`config.mk`:
```
export PLATFORM = asap7
export DESIGN_NAME = capture_fifo
export DESIGN_NICKNAME = d
export VERILOG_FILES = /design/src/rtl/capture_fifo_pkg.sv /design/src/rtl/rise_edge_detect.sv /design/src/rtl/capture_fifo.sv
export SDC_FILE = /design/constraint.sdc
export NUM_CORES = 1
export LEC_CHECK = 0
export ABC_AREA = 1
export ABC_CLOCK_PERIOD_IN_PS = 600
export BUFFER_PORTS_ARGS = -buffer_cell BUFx4_ASAP7_75t_R
export CAP_MARGIN = 10
export CORE_MARGIN = 1
export CORE_UTILIZATION = 60
export CORNER = TC
export CTS_CLUSTER_SIZE = 10
export DETAILED_ROUTE_END_ITERATION = 7
export GPL_TIMING_DRIVEN = 0
export PLACE_DENSITY_LB_ADDON = 0.08
export SETUP_SLACK_MARGIN = 30.0
export SKIP_CTS_REPAIR_TIMING = 1
export SLEW_MARGIN = 20
export SYNTH_ARGS = -nofsm -noshare
export SYNTH_HDL_FRONTEND = slang
export SYNTH_HIERARCHICAL = 1
export SYNTH_MINIMUM_KEEP_SIZE = 0
export SYNTH_SLANG_ARGS = --single-unit
```
`constraint.sdc`:
```
# times in ps, capacitances in fF
create_clock -name clk -period 600 [get_ports clk]
set_clock_uncertainty 15 [all_clocks]
set_input_delay 30 -clock clk [delete_from_list [all_inputs] [get_ports clk]]
set_output_delay 30 -clock clk [all_outputs]
set_load 2 [all_outputs]
```
`src/rtl/capture_fifo_pkg.sv`:
```
// -----------------------------------------------------------------------------
// capture_fifo_pkg
// Shared definitions for the capture FIFO: mode constants, the write-action
// encoding and the helpers that size pointers and pick a write action.
// -----------------------------------------------------------------------------
package capture_fifo_pkg;

    localparam int MODE_STOP = 0;   // drop new writes while full
    localparam int MODE_WRAP = 1;   // overwrite the oldest entry while full

    typedef enum logic [1:0] {
        WR_NONE,        // no strobe edge this cycle
        WR_ACCEPT,      // normal write, occupancy may grow
        WR_DROP,        // full in stop mode: write discarded
        WR_OVERWRITE    // full in wrap mode: oldest entry replaced
    } wr_action_e;

    // Address width for a buffer of 'depth' entries.
    function automatic int ptr_width(input int depth);
        return $clog2(depth);
    endfunction

    // A full buffer can still take a write when a read frees a slot in the
    // same cycle; only otherwise does the mode matter.
    function automatic wr_action_e wr_decide(input logic wr_edge,
                                             input logic is_full,
                                             input logic rd_ok,
                                             input logic wrap);
        if (!wr_edge)
            return WR_NONE;
        else if (!is_full || rd_ok)
            return WR_ACCEPT;
        else if (wrap)
            return WR_OVERWRITE;
        else
            return WR_DROP;
    endfunction

endpackage

```
`src/rtl/rise_edge_detect.sv`:
```
// -----------------------------------------------------------------------------
// rise_edge_detect
// Registers the previous value of a level signal and flags its 0->1 change.
// The previous value resets to 0, so a signal already high when reset is
// released yields one edge on the first clock afterwards.
//   clk    : clock, rising edge
//   rst_n  : asynchronous reset, active low
//   i_sig  : level input
//   o_edge : high while i_sig is 1 and was 0 on the previous clock
// -----------------------------------------------------------------------------
module rise_edge_detect (
    input  logic clk,
    input  logic rst_n,
    input  logic i_sig,
    output logic o_edge
);

    logic r_prev;

    // NOTE: state registers use non-blocking assignments so every flop
    // samples the pre-edge value of its inputs, independent of block order.
    always_ff @(posedge clk or negedge rst_n) begin
        if (!rst_n)
            r_prev <= 1'b0;
        else
            r_prev <= i_sig;
    end

    assign o_edge = i_sig & ~r_prev;

endmodule

```
`src/rtl/capture_fifo.sv`:
```
// -----------------------------------------------------------------------------
// capture_fifo
// Circular capture buffer fed by a level strobe. Each rising edge of
// wr_strobe stores wr_data; a consumer drains entries in order with rd_en.
// When full, WRAP_MODE selects dropping new words or overwriting the oldest;
// either case sets the sticky overflow flag.
//   clk       : clock, rising edge
//   rst       : asynchronous reset, active low
//   wr_data   : word stored on a strobe edge
//   wr_strobe : level strobe, write requested on its 0->1 transition
//   rd_en     : read request, ignored while empty
//   clr_ovf   : synchronous clear of overflow (a new overflow wins)
//   rd_data   : registered read data
//   rd_valid  : one-cycle pulse, rd_data valid (one clock after rd_en)
//   last_data : most recently accepted write word
//   count     : occupancy 0..DEPTH
//   full      : count == DEPTH
//   empty     : count == 0
//   overflow  : sticky, a write was dropped or overwrote data
// -----------------------------------------------------------------------------
module capture_fifo
    import capture_fifo_pkg::*;
#(
    parameter int DATA_W    = 8,
    parameter int DEPTH     = 32,
    parameter int WRAP_MODE = MODE_STOP
) (
    input  logic                      clk,
    input  logic                      rst,
    input  logic [DATA_W-1:0]         wr_data,
    input  logic                      wr_strobe,
    input  logic                      rd_en,
    input  logic                      clr_ovf,
    output logic [DATA_W-1:0]         rd_data,
    output logic                      rd_valid,
    output logic [DATA_W-1:0]         last_data,
    output logic [$clog2(DEPTH):0]    count,
    output logic                      full,
    output logic                      empty,
    output logic                      overflow
);

    localparam int AW = ptr_width(DEPTH);
    localparam int CW = AW + 1;

    logic [DATA_W-1:0] r_mem [DEPTH];
    logic [AW-1:0]     r_wr_ptr;
    logic [AW-1:0]     r_rd_ptr;
    logic [CW-1:0]     r_count;
    logic [DATA_W-1:0] r_rd_data;
    logic              r_rd_valid;
    logic [DATA_W-1:0] r_last_data;
    logic              r_overflow;

    logic              w_wr_edge;
    logic              w_rd_ok;
    logic              w_full;
    wr_action_e        w_wr_action;
    logic              w_do_write;
    logic              w_rd_adv;
    logic              w_ovf_event;
    logic [CW-1:0]     w_count_next;

    rise_edge_detect u_strobe_edge (
        .clk    (clk),
        .rst_n  (rst),
        .i_sig  (wr_strobe),
        .o_edge (w_wr_edge)
    );

    assign w_full      = (r_count == CW'(DEPTH));
    assign w_rd_ok     = rd_en & (r_count != '0);
    assign w_wr_action = wr_decide(w_wr_edge, w_full, w_rd_ok,
                                   (WRAP_MODE == MODE_WRAP));
    assign w_do_write  = (w_wr_action == WR_ACCEPT) || (w_wr_action == WR_OVERWRITE);
    // Overwrite only happens without a read, so rd_ptr never double-advances.
    assign w_rd_adv    = w_rd_ok || (w_wr_action == WR_OVERWRITE);
    assign w_ovf_event = (w_wr_action == WR_DROP) || (w_wr_action == WR_OVERWRITE);

    // NOTE: every signal assigned in always_comb gets a default first so no
    // path leaves it unassigned and no latch is inferred.
    always_comb begin
        w_count_next = r_count;
        if ((w_wr_action == WR_ACCEPT) && !w_rd_ok)
            w_count_next = r_count + CW'(1);
        else if ((w_wr_action != WR_ACCEPT) && w_rd_ok)
            w_count_next = r_count - CW'(1);
    end

    // NOTE: the storage array has no reset; stale contents are unreachable
    // once the pointers and count are cleared, and a reset-free array maps
    // onto RAM.
    always_ff @(posedge clk) begin
        if (w_do_write)
            r_mem[r_wr_ptr] <= wr_data;
    end

    always_ff @(posedge clk or negedge rst) begin
        if (!rst) begin
            r_wr_ptr    <= '0;
            r_rd_ptr    <= '0;
            r_count     <= '0;
            r_rd_data   <= '0;
            r_rd_valid  <= 1'b0;
            r_last_data <= '0;
            r_overflow  <= 1'b0;
        end else begin
            r_count    <= w_count_next;
            r_rd_valid <= w_rd_ok;
            if (w_do_write) begin
                r_wr_ptr    <= r_wr_ptr + AW'(1);
                r_last_data <= wr_data;
            end
            // When full, rd_ptr == wr_ptr; the read sees the old word because
            // the memory write lands at the same edge.
            if (w_rd_ok)
                r_rd_data <= r_mem[r_rd_ptr];
            if (w_rd_adv)
                r_rd_ptr <= r_rd_ptr + AW'(1);
            if (w_ovf_event)
                r_overflow <= 1'b1;
            else if (clr_ovf)
                r_overflow <= 1'b0;
        end
    end

    assign rd_data   = r_rd_data;
    assign rd_valid  = r_rd_valid;
    assign last_data = r_last_data;
    assign count     = r_count;
    assign full      = w_full;
    assign empty     = (r_count == '0);
    assign overflow  = r_overflow;

endmodule
```
# After elaboration in Yosys (flattened, before gate mapping)
# Memory sizes are Yosys's and may differ from the RTL's. A register that Yosys moved wholly into a read port is not among the register bits.
# Index checks and enable logic that the tools add are counted.
# totals
reg_bits	27
ramBits	256
wordCells	41
mem_count	1
# op_classes
addsub	4
eq_ne	5
n_mux	8
bitwise	3
n_reduce_logical	13
# memory_table
memory	depth	width	read_ports	rd_ports_with_merged_regs	write_ports	line_no	source
r_mem	32	8	1	1	1	capture_fifo.sv:46	logic [DATA_W-1:0] r_mem [DEPTH];
# ops
op	count
$mux 6	2
$add 5x1->5 const B	2
$add 6x1->6 const B	1
$eq 6x6->1 const B	1
$logic_not 6->1	1
$reduce_bool 6->1	1
$sub 6x1->6 const B	1
$eq 2x2->1 const B	2
$logic_or 1x1->1	4
$mux 1	4
$mux 2	2
$reduce_bool 2->1	2
$logic_not 1->1	3
$and 1x1->1	2
$eq 2x1->1 const B	1
$logic_and 1x1->1	2
$ne 2x1->1 const B	1
$not 1->1	1

# Longest topological paths before layout
# Gate-level depths: netlist (run 1).
# logic_depth
depth_word	9
depth_mapped	12

# By module
# Netlist (run 1), hierarchy kept.
# modules_own_cells
module	n_inst	cells_each	area_each_um2	seq_area_each_um2
capture_fifo	1	1465	200.912	87.538
rise_edge_detect	1	3	0.569	0.379

# Least setup slack after synthesis (run 1)
# OpenSTA, ideal clock, no wires.
# synth_timing
kind	reg-to-reg
start	register r_count[2], in the netlist count[2]
end	register r_count[4], in the netlist count[4]
arrival_ps	323.1
setup_slack_ps	234.6
path_stages_with_launch	12
synth_period_minus_slack_ps	365.4
cell_sequence	DFFASRHQNx1 > NAND2x2 > NOR2x1 > AO21x1 > BUFx3 > NAND2x2 > FAx1 > INVx1 > OAI21x1 > OAI21x1 > XNOR2x2 > OAI21x1
# synth_via
elab_chain_cells	8
# synth_rtl
item	line_no	source
from (decl)	capture_fifo.sv:49	logic [CW-1:0] r_count;
from (signal assigned)	capture_fifo.sv:108	r_count <= w_count_next;
$eq 6x6->1 or $reduce_bool 6->1 (tied branches)	capture_fifo.sv:71, capture_fifo.sv:72	
$logic_not 1->1 or $and 1x1->1 (tied branches)	capture_fifo_pkg.sv:31, capture_fifo.sv:72	
$logic_or 1x1->1	capture_fifo_pkg.sv:31	else if (!is_full || rd_ok)
$mux 2	capture_fifo_pkg.sv:31	
$mux 2	capture_fifo_pkg.sv:29	if (!wr_edge)
$eq 2x1->1 or $ne 2x1->1 (tied branches)	capture_fifo.sv:84, capture_fifo.sv:86	
$logic_and 1x1->1, on equally long branches	capture_fifo.sv:84, capture_fifo.sv:86	
$mux 6 or $reduce_bool 2->1 (tied branches)	--	
# Several ways; a longest one is shown, not always the timed one. The select of a mux whose other input is x is not followed.
# A chain may end at the register's enable or synchronous reset.

# Worst setup path in the final report (run 1)
# layout_timing
start	register r_count[2], in the netlist count[2]
end	memory r_mem[22][5]
# layout_via
elab_chain_cells	9
# layout_rtl
item	line_no	source
$eq 6x6->1 or $reduce_bool 6->1 (tied branches)	capture_fifo.sv:71, capture_fifo.sv:72	
$logic_not 1->1 or $and 1x1->1 (tied branches)	capture_fifo_pkg.sv:31, capture_fifo.sv:72	
$logic_or 1x1->1 *	capture_fifo_pkg.sv:31	
$mux 2 *	capture_fifo_pkg.sv:31	
$mux 2 *	capture_fifo_pkg.sv:29	
$eq 2x1->1 or $eq 2x2->1 (tied branches)	capture_fifo.sv:75	assign w_do_write = (w_wr_action == WR_ACCEPT) || (w_wr_action == WR_OVERWRITE);
$logic_or 1x1->1 *	capture_fifo.sv:75	
$mux 1 *	capture_fifo.sv:94	if (w_do_write)
$mux 1 (not written as such) *	capture_fifo.sv:95	r_mem[r_wr_ptr] <= wr_data;
to (decl)	capture_fifo.sv:46	
# Mark *: on every way between the ends. The rest lies on a longest branch, timed or not.

==> impl_metrics.yaml, run 1 <==
routing:
  num_vias: 14500
  dr.pass1.iters: 4
  ant_nets: 0
  drt_iter0_markers: 400
  vias_per_cell: 8.12
  routedWlPerCell_um: 2.91
  finalWirelength_um: 5190
  drc: 0
final_layout:
  fin_nets: 1639
  drive_above_1_share: 0.273
  diodes: 0
  area_delta_synth_final_pct: 10.7
  design_area_um2: 223
logic_synthesis:
  avgSynthCellArea_um2: 0.137
  synth_simple_gate_area_frac: 0.186
  synthTopCellsByCount: "353 x AO21x1, 277 x NOR2x1, 256 x DFFHQNx1"
  synth-compound-area-share: 0.275
  yosys_warnings: 33
  synth_cell_types: 38
  netlist_instances: 1468
  synth_top_flop_cell: "DFFHQNx1"
  ys_seq_area_frac: 0.436
  syn-cell-area_um2: 201
  synth_comb_area_leader: "compound AO/OA/AOI/OAI gates"
  synth_xor_area_frac: 0.00876
  synthTopCellsByArea: "DFFHQNx1 37%, AO21x1 15%, NOR2x1 12%, DFFASRHQNx1 6.6%, OA21x2 3.2%"
  synthArstFlopShare: 0.120
  synth_top_area_cell: "DFFHQNx1"
  yosysMostFrequentCell: "AO21x1"
  synthAdderAreaFrac: 0.00101
  netlist.area_leader.share: 0.371
  ys_seq_elements: 291
global_routing:
  grtUsageTotal: 0.148
  grt_max_degree: 36
  grt_pass1_vias: 12200
  grt_pass1_wl_um: 7350
  grt_overflow: 0
die:
  initial_core_util: 0.610
  core_um2: 330
  ios: 39
  row_count: 67
  dieArea_um2: 413
  die_w_um: 20.3
  die_h_um: 20.3
clock_network:
  cts_tree: "done"
  clock-sinks: 291
  cts_made_buffers: 37
  clock_latency_ps: 100
  clockBufferDepth: 3
  clockRootBuffer: "BUFx4"
  clkTransAtPathRegs_ps: 15
  cts_max_level: 2
critical_path:
  cp_max_fo: 10
  setup.worst_path.start_class: "register"
  path_class: "reg2reg"
  worstSetupEndpointType: "register"
  critPathMaxStageDelay_ps: 83
  slowest_stage: "DFFASRHQNx1"
  cpMostUsedCell: "NOR2x1"
  cp.arrival_ps: 481
  required_ps: 675
  crit_path_cell_trace: "NAND2x2 > NOR2x1 > NAND2x1 > OAI21x1 > NOR2x2 > AND3x2 > AND3x1 > BUFx6f > BUFx12f > NOR2x1 > AO21x2"
power:
  ir_worst_vdd_v: 0.00505
  p_leak_nw: 196
  power_density_nw_per_um2: 13900
sta:
  slew_headroom: 0.471
  max_freq_mhz: 2460
  worstMarginPinSlew_ps: 169
  layout_min_cycle_time_ps: 406
  finalHoldViolations: 0
  finalSetupTns_ps: 0
  drv_slew: 0
  rsz0062_at_grt: "no"
  finalCritPeriodShare: 0.676
  setup_violations: 0
worst_hold_path:
  hold_class: "in2reg"
job:
  maxCapViolCount: 0
placed_design:
  gp_congestion: 0.634
  place_area_um2: 211
  io_buffers: 38
  place_hpwl_um: 3500
status:
  status: "completed"
-- report_power, final --
group | switching, mW | leakage (nW) | internal (mW) | total [mW]
clock | 0.211 | 11.5 | 0.267 | 0.477
combinational | 0.713 | 121 | 0.711 | 1.42
sequential | 0.189 | 63.2 | 1.02 | 1.20
-- state kept, by name (all words and copies together) (netlist names) --
signal	count
r_mem	256
last_data	8
rd_data	8
count	6
r_rd_ptr	5
r_wr_ptr	5
overflow	1
rd_valid	1
u_strobe_edge/r_prev	1
-- placed cells by master, fill, tap and decap left out, types with 2 or more instances in the layout --
cell / n
AO21x1: 353
NOR2x1: 277
DFFHQNx1: 256
BUFx2: 145
OA21x2: 64
AO21x2: 48
OAI21x1: 46
BUFx4: 43
INVx1: 42
OR3x1: 40
DFFASRHQNx1: 35
TIEHIx1: 35
BUFx8: 32
AND3x1: 29
AOI21x1: 27
BUFx6f: 25
BUFx12f: 24
NAND2x1: 18
AND4x1: 18
OAI22x1: 12
BUFx3: 11
XOR2x2: 10
AND2x2: 9
AND2x4: 9
OA211x2: 6
OA22x2: 5
AND3x2: 4
AOI221x1: 4
NAND2x2: 3
NAND3x1: 2
BUFx24: 2
INVx3: 2
BUFx4f: 2
-- per-stage QoR --
| step | hold WS (ps) | worst slack, ps | utilization | power (mW) | std cells |
|---|---|---|---|---|---|
| finish | 9.11 | 194 | 0.675 | 3.11 | 1783 |
| detailed placement | 28.5 | 207 | 0.638 | 2.60 | 1673 |
| global placement | 28.5 | 206 | 0.638 | 2.59 | 1673 |
| global route | 3.08 | 185 | 0.675 | 3.17 | 1783 |
| CTS | -75.3 | 198 | 0.665 | 3.06 | 1736 |
| floorplan | -6.16 | 235 | - | 2.35 | 1501 |
-- worst max-delay path, delay by kind of cell (launching register included) --
kind	cells	cell delay, ps
AO/OA/AOI/OAI	2	54
buffers and inverters	2	46
AND/OR/NAND/NOR	7	192
flip-flops	1	83
-- routing by layer --
metal / vias to the layer above / wire (um) / track usage
M7: - / 0 / 0
M6: 0 / 0 / 0
M5: 0 / 160 / 0.0322
M4: 155 / 676 / 0.0368
M3: 1174 / 2510 / 0.299
M2: 7909 / 1840 / 0.353
M1: 5234 / - / -
-- area by class of cell --
type	instances	area, um^2
buffer	139	16.7
clock buffer	60	8.60
clock inverter	3	0.262
fill	1764	107
inverter	44	1.98
multi-input combinational	992	94.8
sequential	291	87.9
tap	134	3.91
tie	35	1.53
timing repair buffer	85	7.30
-- final timing paths --
kind	from	to	slack (ps)	cells after the start
max	count[2]	r_mem[22][5]	194	11
min	wr_data[1]	r_mem[14][1]	9	5
max reg2reg	count[2]	r_mem[22][5]	194	11
min reg2reg	rd_data[7]	rd_data[7]	48	1
max in group asynchronous	rst	rd_data[5]	513	5
min in group asynchronous	rst	rd_valid	17	5
-- kinds of logic (layout without fill, tap and decap cells) --
family | after synthesis | after routing
xor gates and xnor gates | 11 | 11
adders and majority gates | 1 | 1
and+or+nand+nor | 412 | 412
buffers and inverters | 183 | 331
AOI/OAI and AO/OA | 568 | 568
DFF | 291 | 291
other | 2 | 35
(Power assumes the default switching activity.)
==> run 2: changes to the inputs <==
- ABC_CLOCK_PERIOD_IN_PS: 600 -> 420
- clock period: 600 -> 420 ps (I/O delays scaled with it)
==> run 2 against run 1 <==
Compared with the run above:
- via count increased by 0.66%
- sequential share of layout area decreased by 0.19 points
- non-clock buffer count grew 13
- total power rose by 43%
- die area unchanged
- routed wire length up 0.62%
- combinational power rose by 44%
- final cell count rose by 0.73%
- global-route usage unchanged
- design area up 0.48%
- critical endpoint is now rd_data[1]
- largest power group unchanged
==> impl_metrics.yaml, run 2 (synthesized netlist as in run 1, its figures left out) <==
routing:
  drt-m2-wl_um: 1850
  drc: 0
  vias_per_cell: 8.11
  finalWirelength_um: 5220
  dr.pass1.iters: 4
  drt_iter0_markers: 396
  wl_m3_um: 2520
  num_vias: 14600
  ant_nets: 0
  wl_m4_um: 689
  routedWlPerCell_um: 2.91
die:
  initial_core_util: 0.610
  row_count: 67
  die_w_um: 20.3
  dieArea_um2: 413
  core_um2: 330
  ios: 39
  die_h_um: 20.3
critical_path:
  r2r_cells: 10
  cp_max_fo: 10
  rr_startpoint: "r_rd_ptr[0]"
  path_class: "reg2reg"
  setup.worst_path.start_class: "register"
  rr_endpoint: "rd_data[1]"
  worstSetupEndpointType: "register"
  r2r_slack_ps: 38
  required_ps: 479
  cp.arrival_ps: 442
clock_network:
  clockBufferDepth: 3
  clockRootBuffer: "BUFx4"
  cts_max_level: 2
  cts_made_buffers: 37
  cts_tree: "done"
  clock_latency_ps: 100
  clock-sinks: 291
  clkTransAtPathRegs_ps: 16
placed_design:
  gp_congestion: 0.634
  pre_cts_slack_ps: 26.8
  io_buffers: 38
  dp.cells: 1673
  place_area_um2: 211
  place_hpwl_um: 3500
power:
  ir_worst_vdd_v: 0.00722
  power_density_nw_per_um2: 19900
  p_leak_nw: 197
global_routing:
  grt_pass1_vias: 12200
  grtUsageTotal: 0.148
  grt_overflow: 0
  grt_pass1_wl_um: 7350
  grt_max_degree: 36
sta:
  worstMarginPinSlew_ps: 169
  rsz0062_at_grt: "no"
  max_freq_mhz: 2620
  finalCritPeriodShare: 0.910
  drv_slew: 0
  layout_min_cycle_time_ps: 382
  finalHoldViolations: 0
  slew_headroom: 0.472
  setup_violations: 0
  setup_ws_ps: 37.7
  finalSetupTns_ps: 0
final_layout:
  drive_above_1_share: 0.280
  stdcell_count: 1796
  diodes: 0
  mostFrequentLayoutCell: "AO21x1"
  largest_reg_flops: 256
  top_register: "r_mem"
  utilization: 0.679
  fin_nets: 1652
  area_delta_synth_final_pct: 11.2
  layout_common_cells: "353 x AO21x1, 277 x NOR2x1, 256 x DFFHQNx1"
  design_area_um2: 224
worst_hold_path:
  whs_path_depth: 5
  hold_class: "in2reg"
  hold_start: "wr_data[6]"
  holdPathEnd: "r_mem[16][6]"
status:
  status: "completed"
job:
  maxCapViolCount: 0
==> run 2: cell count changes in the layout (fill, tap and decap cells not counted) <==
| cell | previous run | this run |
|---|---|---|
| AND4x1 | 18 | 17 |
| AND4x2 | 0 | 1 |
| BUFx2 | 145 | 151 |
| BUFx3 | 11 | 18 |
==> run 2: final cells by class <==
| type | instances | area (um^2) |
|---|---|---|
| buffer | 139 | 16.7 |
| clock buffer | 60 | 8.60 |
| clock inverter | 3 | 0.262 |
| fill | 1750 | 106 |
| inverter | 44 | 1.98 |
| multi-input combinational | 992 | 94.8 |
| sequential | 291 | 87.9 |
| tap | 134 | 3.91 |
| tie | 35 | 1.53 |
| timing repair buffer | 98 | 8.34 |
==> run 2: where the power goes <==
part / total [mW] / leakage [nW] / internal, mW / switching, mW
clock: 0.683 / 11.5 / 0.381 / 0.302
combinational: 2.05 / 122 / 1.02 / 1.02
sequential: 1.72 / 63.2 / 1.45 / 0.268
total: 4.45 / 197 / 2.86 / 1.59
==> run 2: layer usage <==
metal	share of wire	vias up	GRT usage
M5	0.031	2	0.0322
M6	0	0	0
M3	0.48	1187	0.299
M1	-	5260	-
M7	0	-	0
M4	0.13	157	0.0368
M2	0.35	7961	0.353
==> run 2: worst max-delay path: stages, from the launching register on <==
cell         delay (ps)
DFFASRHQNx1          60
BUFx2                40
NOR2x1               22
INVx1                16
BUFx2                37
BUFx2                51
OAI22x1              25
OR3x1                19
AND3x1               29
NOR2x1               20
OAI22x1              15
==> run 2: metrics by stage <==
step | power [mW] | hold WS, ps
2_1_floorplan | 3.35 | -15.2
3_3_place_gp | 3.70 | 19.5
3_5_place_dp | 3.72 | 19.5
4_1_cts | 4.38 | -84.3
5_1_grt | 4.55 | 0.754
6_report | 4.45 | 5.50
==> run 2: worst max path at each step <==
stage / startpoint / endpoint / cells after the start
after floorplan: count[2] / count[4] / 11
after global placement: count[2] / r_mem[22][5] / 11
after global routing: count[0] / r_mem[25][5] / 9
after detailed placement: count[2] / r_mem[22][5] / 11
final: r_rd_ptr[0] / rd_data[1] / 10
after CTS: count[2] / r_mem[22][5] / 11
==> run 3: changes to the inputs <==
- CELL_PAD_IN_SITES_DETAIL_PLACEMENT: unset -> 1
- CELL_PAD_IN_SITES_GLOBAL_PLACEMENT: unset -> 1
- CORE_UTILIZATION: 60 -> 51
==> run 3 against run 2 <==
Compared with the run above:
- register-to-register slack worse by 4 ps
- first-iteration DRC count down 25%
- via count down 1.1%
- sequential share of layout area about the same
- utilization down 11 points
- critical path depth unchanged
- clock power down 4.7%
- die area up 16%
- hold slack better by 3.5 ps
- sequential power about the same
- total power down 0.40%
- worst setup slack worse by 3.7 ps
- critical path type unchanged
==> impl_metrics.yaml, run 3 (synthesized netlist as in run 1, its figures left out) <==
global_routing:
  grtUsageTotal: 0.139
  grt_pass1_wl_um: 7990
  grt_pass1_vias: 12800
  grt_overflow: 0
  grt_max_degree: 36
power:
  p_leak_nw: 196
  power_density_nw_per_um2: 19800
  power_mw: 4.43
  ir_worst_vdd_v: 0.00466
die:
  initial_core_util: 0.516
  ios: 39
  row_count: 73
  die_w_um: 21.9
  dieArea_um2: 479
  core_um2: 391
  die_h_um: 21.9
sta:
  layout_min_cycle_time_ps: 386
  max_freq_mhz: 2590
  finalCritPeriodShare: 0.919
  holdWs_ps: 9.03
  drv_slew: 0
  worstMarginPinSlew_ps: 172
  rsz0062_at_grt: "no"
  finalHoldViolations: 0
  setup_violations: 0
  slew_headroom: 0.463
  finalSetupTns_ps: 0
routing:
  drt-m2-wl_um: 2180
  num_vias: 14400
  drt_iter0_markers: 296
  routedWlPerCell_um: 3.17
  vias_per_cell: 7.98
  dr.pass1.iters: 6
  drc: 0
  finalWirelength_um: 5720
  wl_m4_um: 538
  wl_m3_um: 2870
  ant_nets: 0
critical_path:
  rr_startpoint: "r_rd_ptr[0]"
  required_ps: 493
  slowest_stage: "DFFASRHQNx1"
  rr_endpoint: "rd_data[1]"
  crit_family: "buffers and inverters"
  crit_path_cell_trace: "INVx1 > NOR2x1 > INVx1 > BUFx2 > BUFx2 > OAI22x1 > OR3x1 > AND3x1 > NOR2x1 > OAI22x1"
  critPathMaxStageDelay_ps: 61
  worstSetupEndpointType: "register"
  r2r_slack_ps: 34
  cp.arrival_ps: 459
  cp_max_fo: 10
  crit_buf_inv: 4
  r2r_cells: 10
  setup.worst_path.start_class: "register"
  path_class: "reg2reg"
final_layout:
  fin_nets: 1652
  multi_input_area_um2: 95.0
  fill_cells: 2704
  largest_reg_flops: 256
  mostFrequentLayoutCell: "AO21x1"
  drive_above_1_share: 0.280
  layout_common_cells: "353 x AO21x1, 277 x NOR2x1, 256 x DFFHQNx1"
  seqCellArea_um2: 87.9
  area_delta_synth_final_pct: 11.2
  diodes: 0
  top_register: "r_mem"
placed_design:
  gp_congestion: 0.592
  place_hpwl_um: 3890
  io_buffers: 38
clock_network:
  cts_max_level: 2
  cts_made_buffers: 37
  clockRootBuffer: "BUFx4"
  clock-sinks: 291
  clock_latency_ps: 99
  clkTransAtPathRegs_ps: 17
  cts_tree: "done"
  clockBufferDepth: 3
worst_hold_path:
  whs_path_depth: 5
  holdPathEnd: "r_mem[14][4]"
  hold_start: "wr_data[4]"
  hold_class: "in2reg"
job:
  maxCapViolCount: 0
status:
  status: "completed"
## run 3: cell types whose count changed in the layout (fill, tap and decap cells not counted), moves of 2 or more
cell,previous run,this run
BUFx24,2,0
BUFx3,18,21
INVx3,2,0
BUFx2,151,144
BUFx4f,2,8
## run 3: area by class of cell
cell class                      instances  share of cell area
Buffer                                139              0.0746
Clock buffer                           61              0.0370
Inverter                               44             0.00885
Multi-Input combinational cell        992               0.424
Sequential cell                       291               0.392
Tap cell                              146              0.0190
Tie cell                               35             0.00683
Timing Repair Buffer                   98              0.0374
## run 3: stage by stage
stage | cell area (um^2) | util | worst slack [ps] | cells
2_1_floorplan | 203 | - | 54.6 | 1501
3_3_place_gp | 211 | 0.540 | 24.0 | 1685
3_5_place_dp | 211 | 0.540 | 23.2 | 1685
4_1_cts | 219 | 0.562 | 16.1 | 1746
5_1_grt | 224 | 0.574 | 30.4 | 1806
6_report | 224 | 0.574 | 34.1 | 1806
## run 3: power by group
group / internal [mW] / total, mW / switching, mW / leakage [nW]
sequential: 1.45 / 1.72 / 0.266 / 63.2
clock: 0.355 / 0.651 / 0.295 / 10.6
combinational: 1.02 / 2.06 / 1.04 / 122
total: 2.83 / 4.43 / 1.61 / 196
## run 3: worst max path at each step
| stage | from | to | cells after the start |
|---|---|---|---|
| after CTS | count[2] | r_mem[22][5] | 11 |
| final | r_rd_ptr[0] | rd_data[1] | 10 |
| after detailed placement | count[2] | r_mem[22][5] | 11 |
| after global routing | r_rd_ptr[0] | rd_data[0] | 10 |
| after floorplan | count[2] | count[4] | 11 |
| after global placement | count[2] | r_mem[22][5] | 11 |
## run 3: metal layers
| metal | track usage | vias to the layer above | share of wire |
|---|---|---|---|
| M1 | - | 5258 | - |
| M2 | 0.322 | 8239 | 0.38 |
| M3 | 0.296 | 801 | 0.50 |
| M4 | 0.0332 | 113 | 0.094 |
| M5 | 0.0238 | 0 | 0.023 |
| M6 | 0 | 0 | 0 |
| M7 | 0 | - | 0 |
## run 3: worst reg2reg max path, stage delays in order, from the launching register on
cell and delay, ps:
DFFASRHQNx1 61, INVx1 42, NOR2x1 20, INVx1 17, BUFx2 42, BUFx2 59
OAI22x1 24, OR3x1 37, AND3x1 26, NOR2x1 19, OAI22x1 14
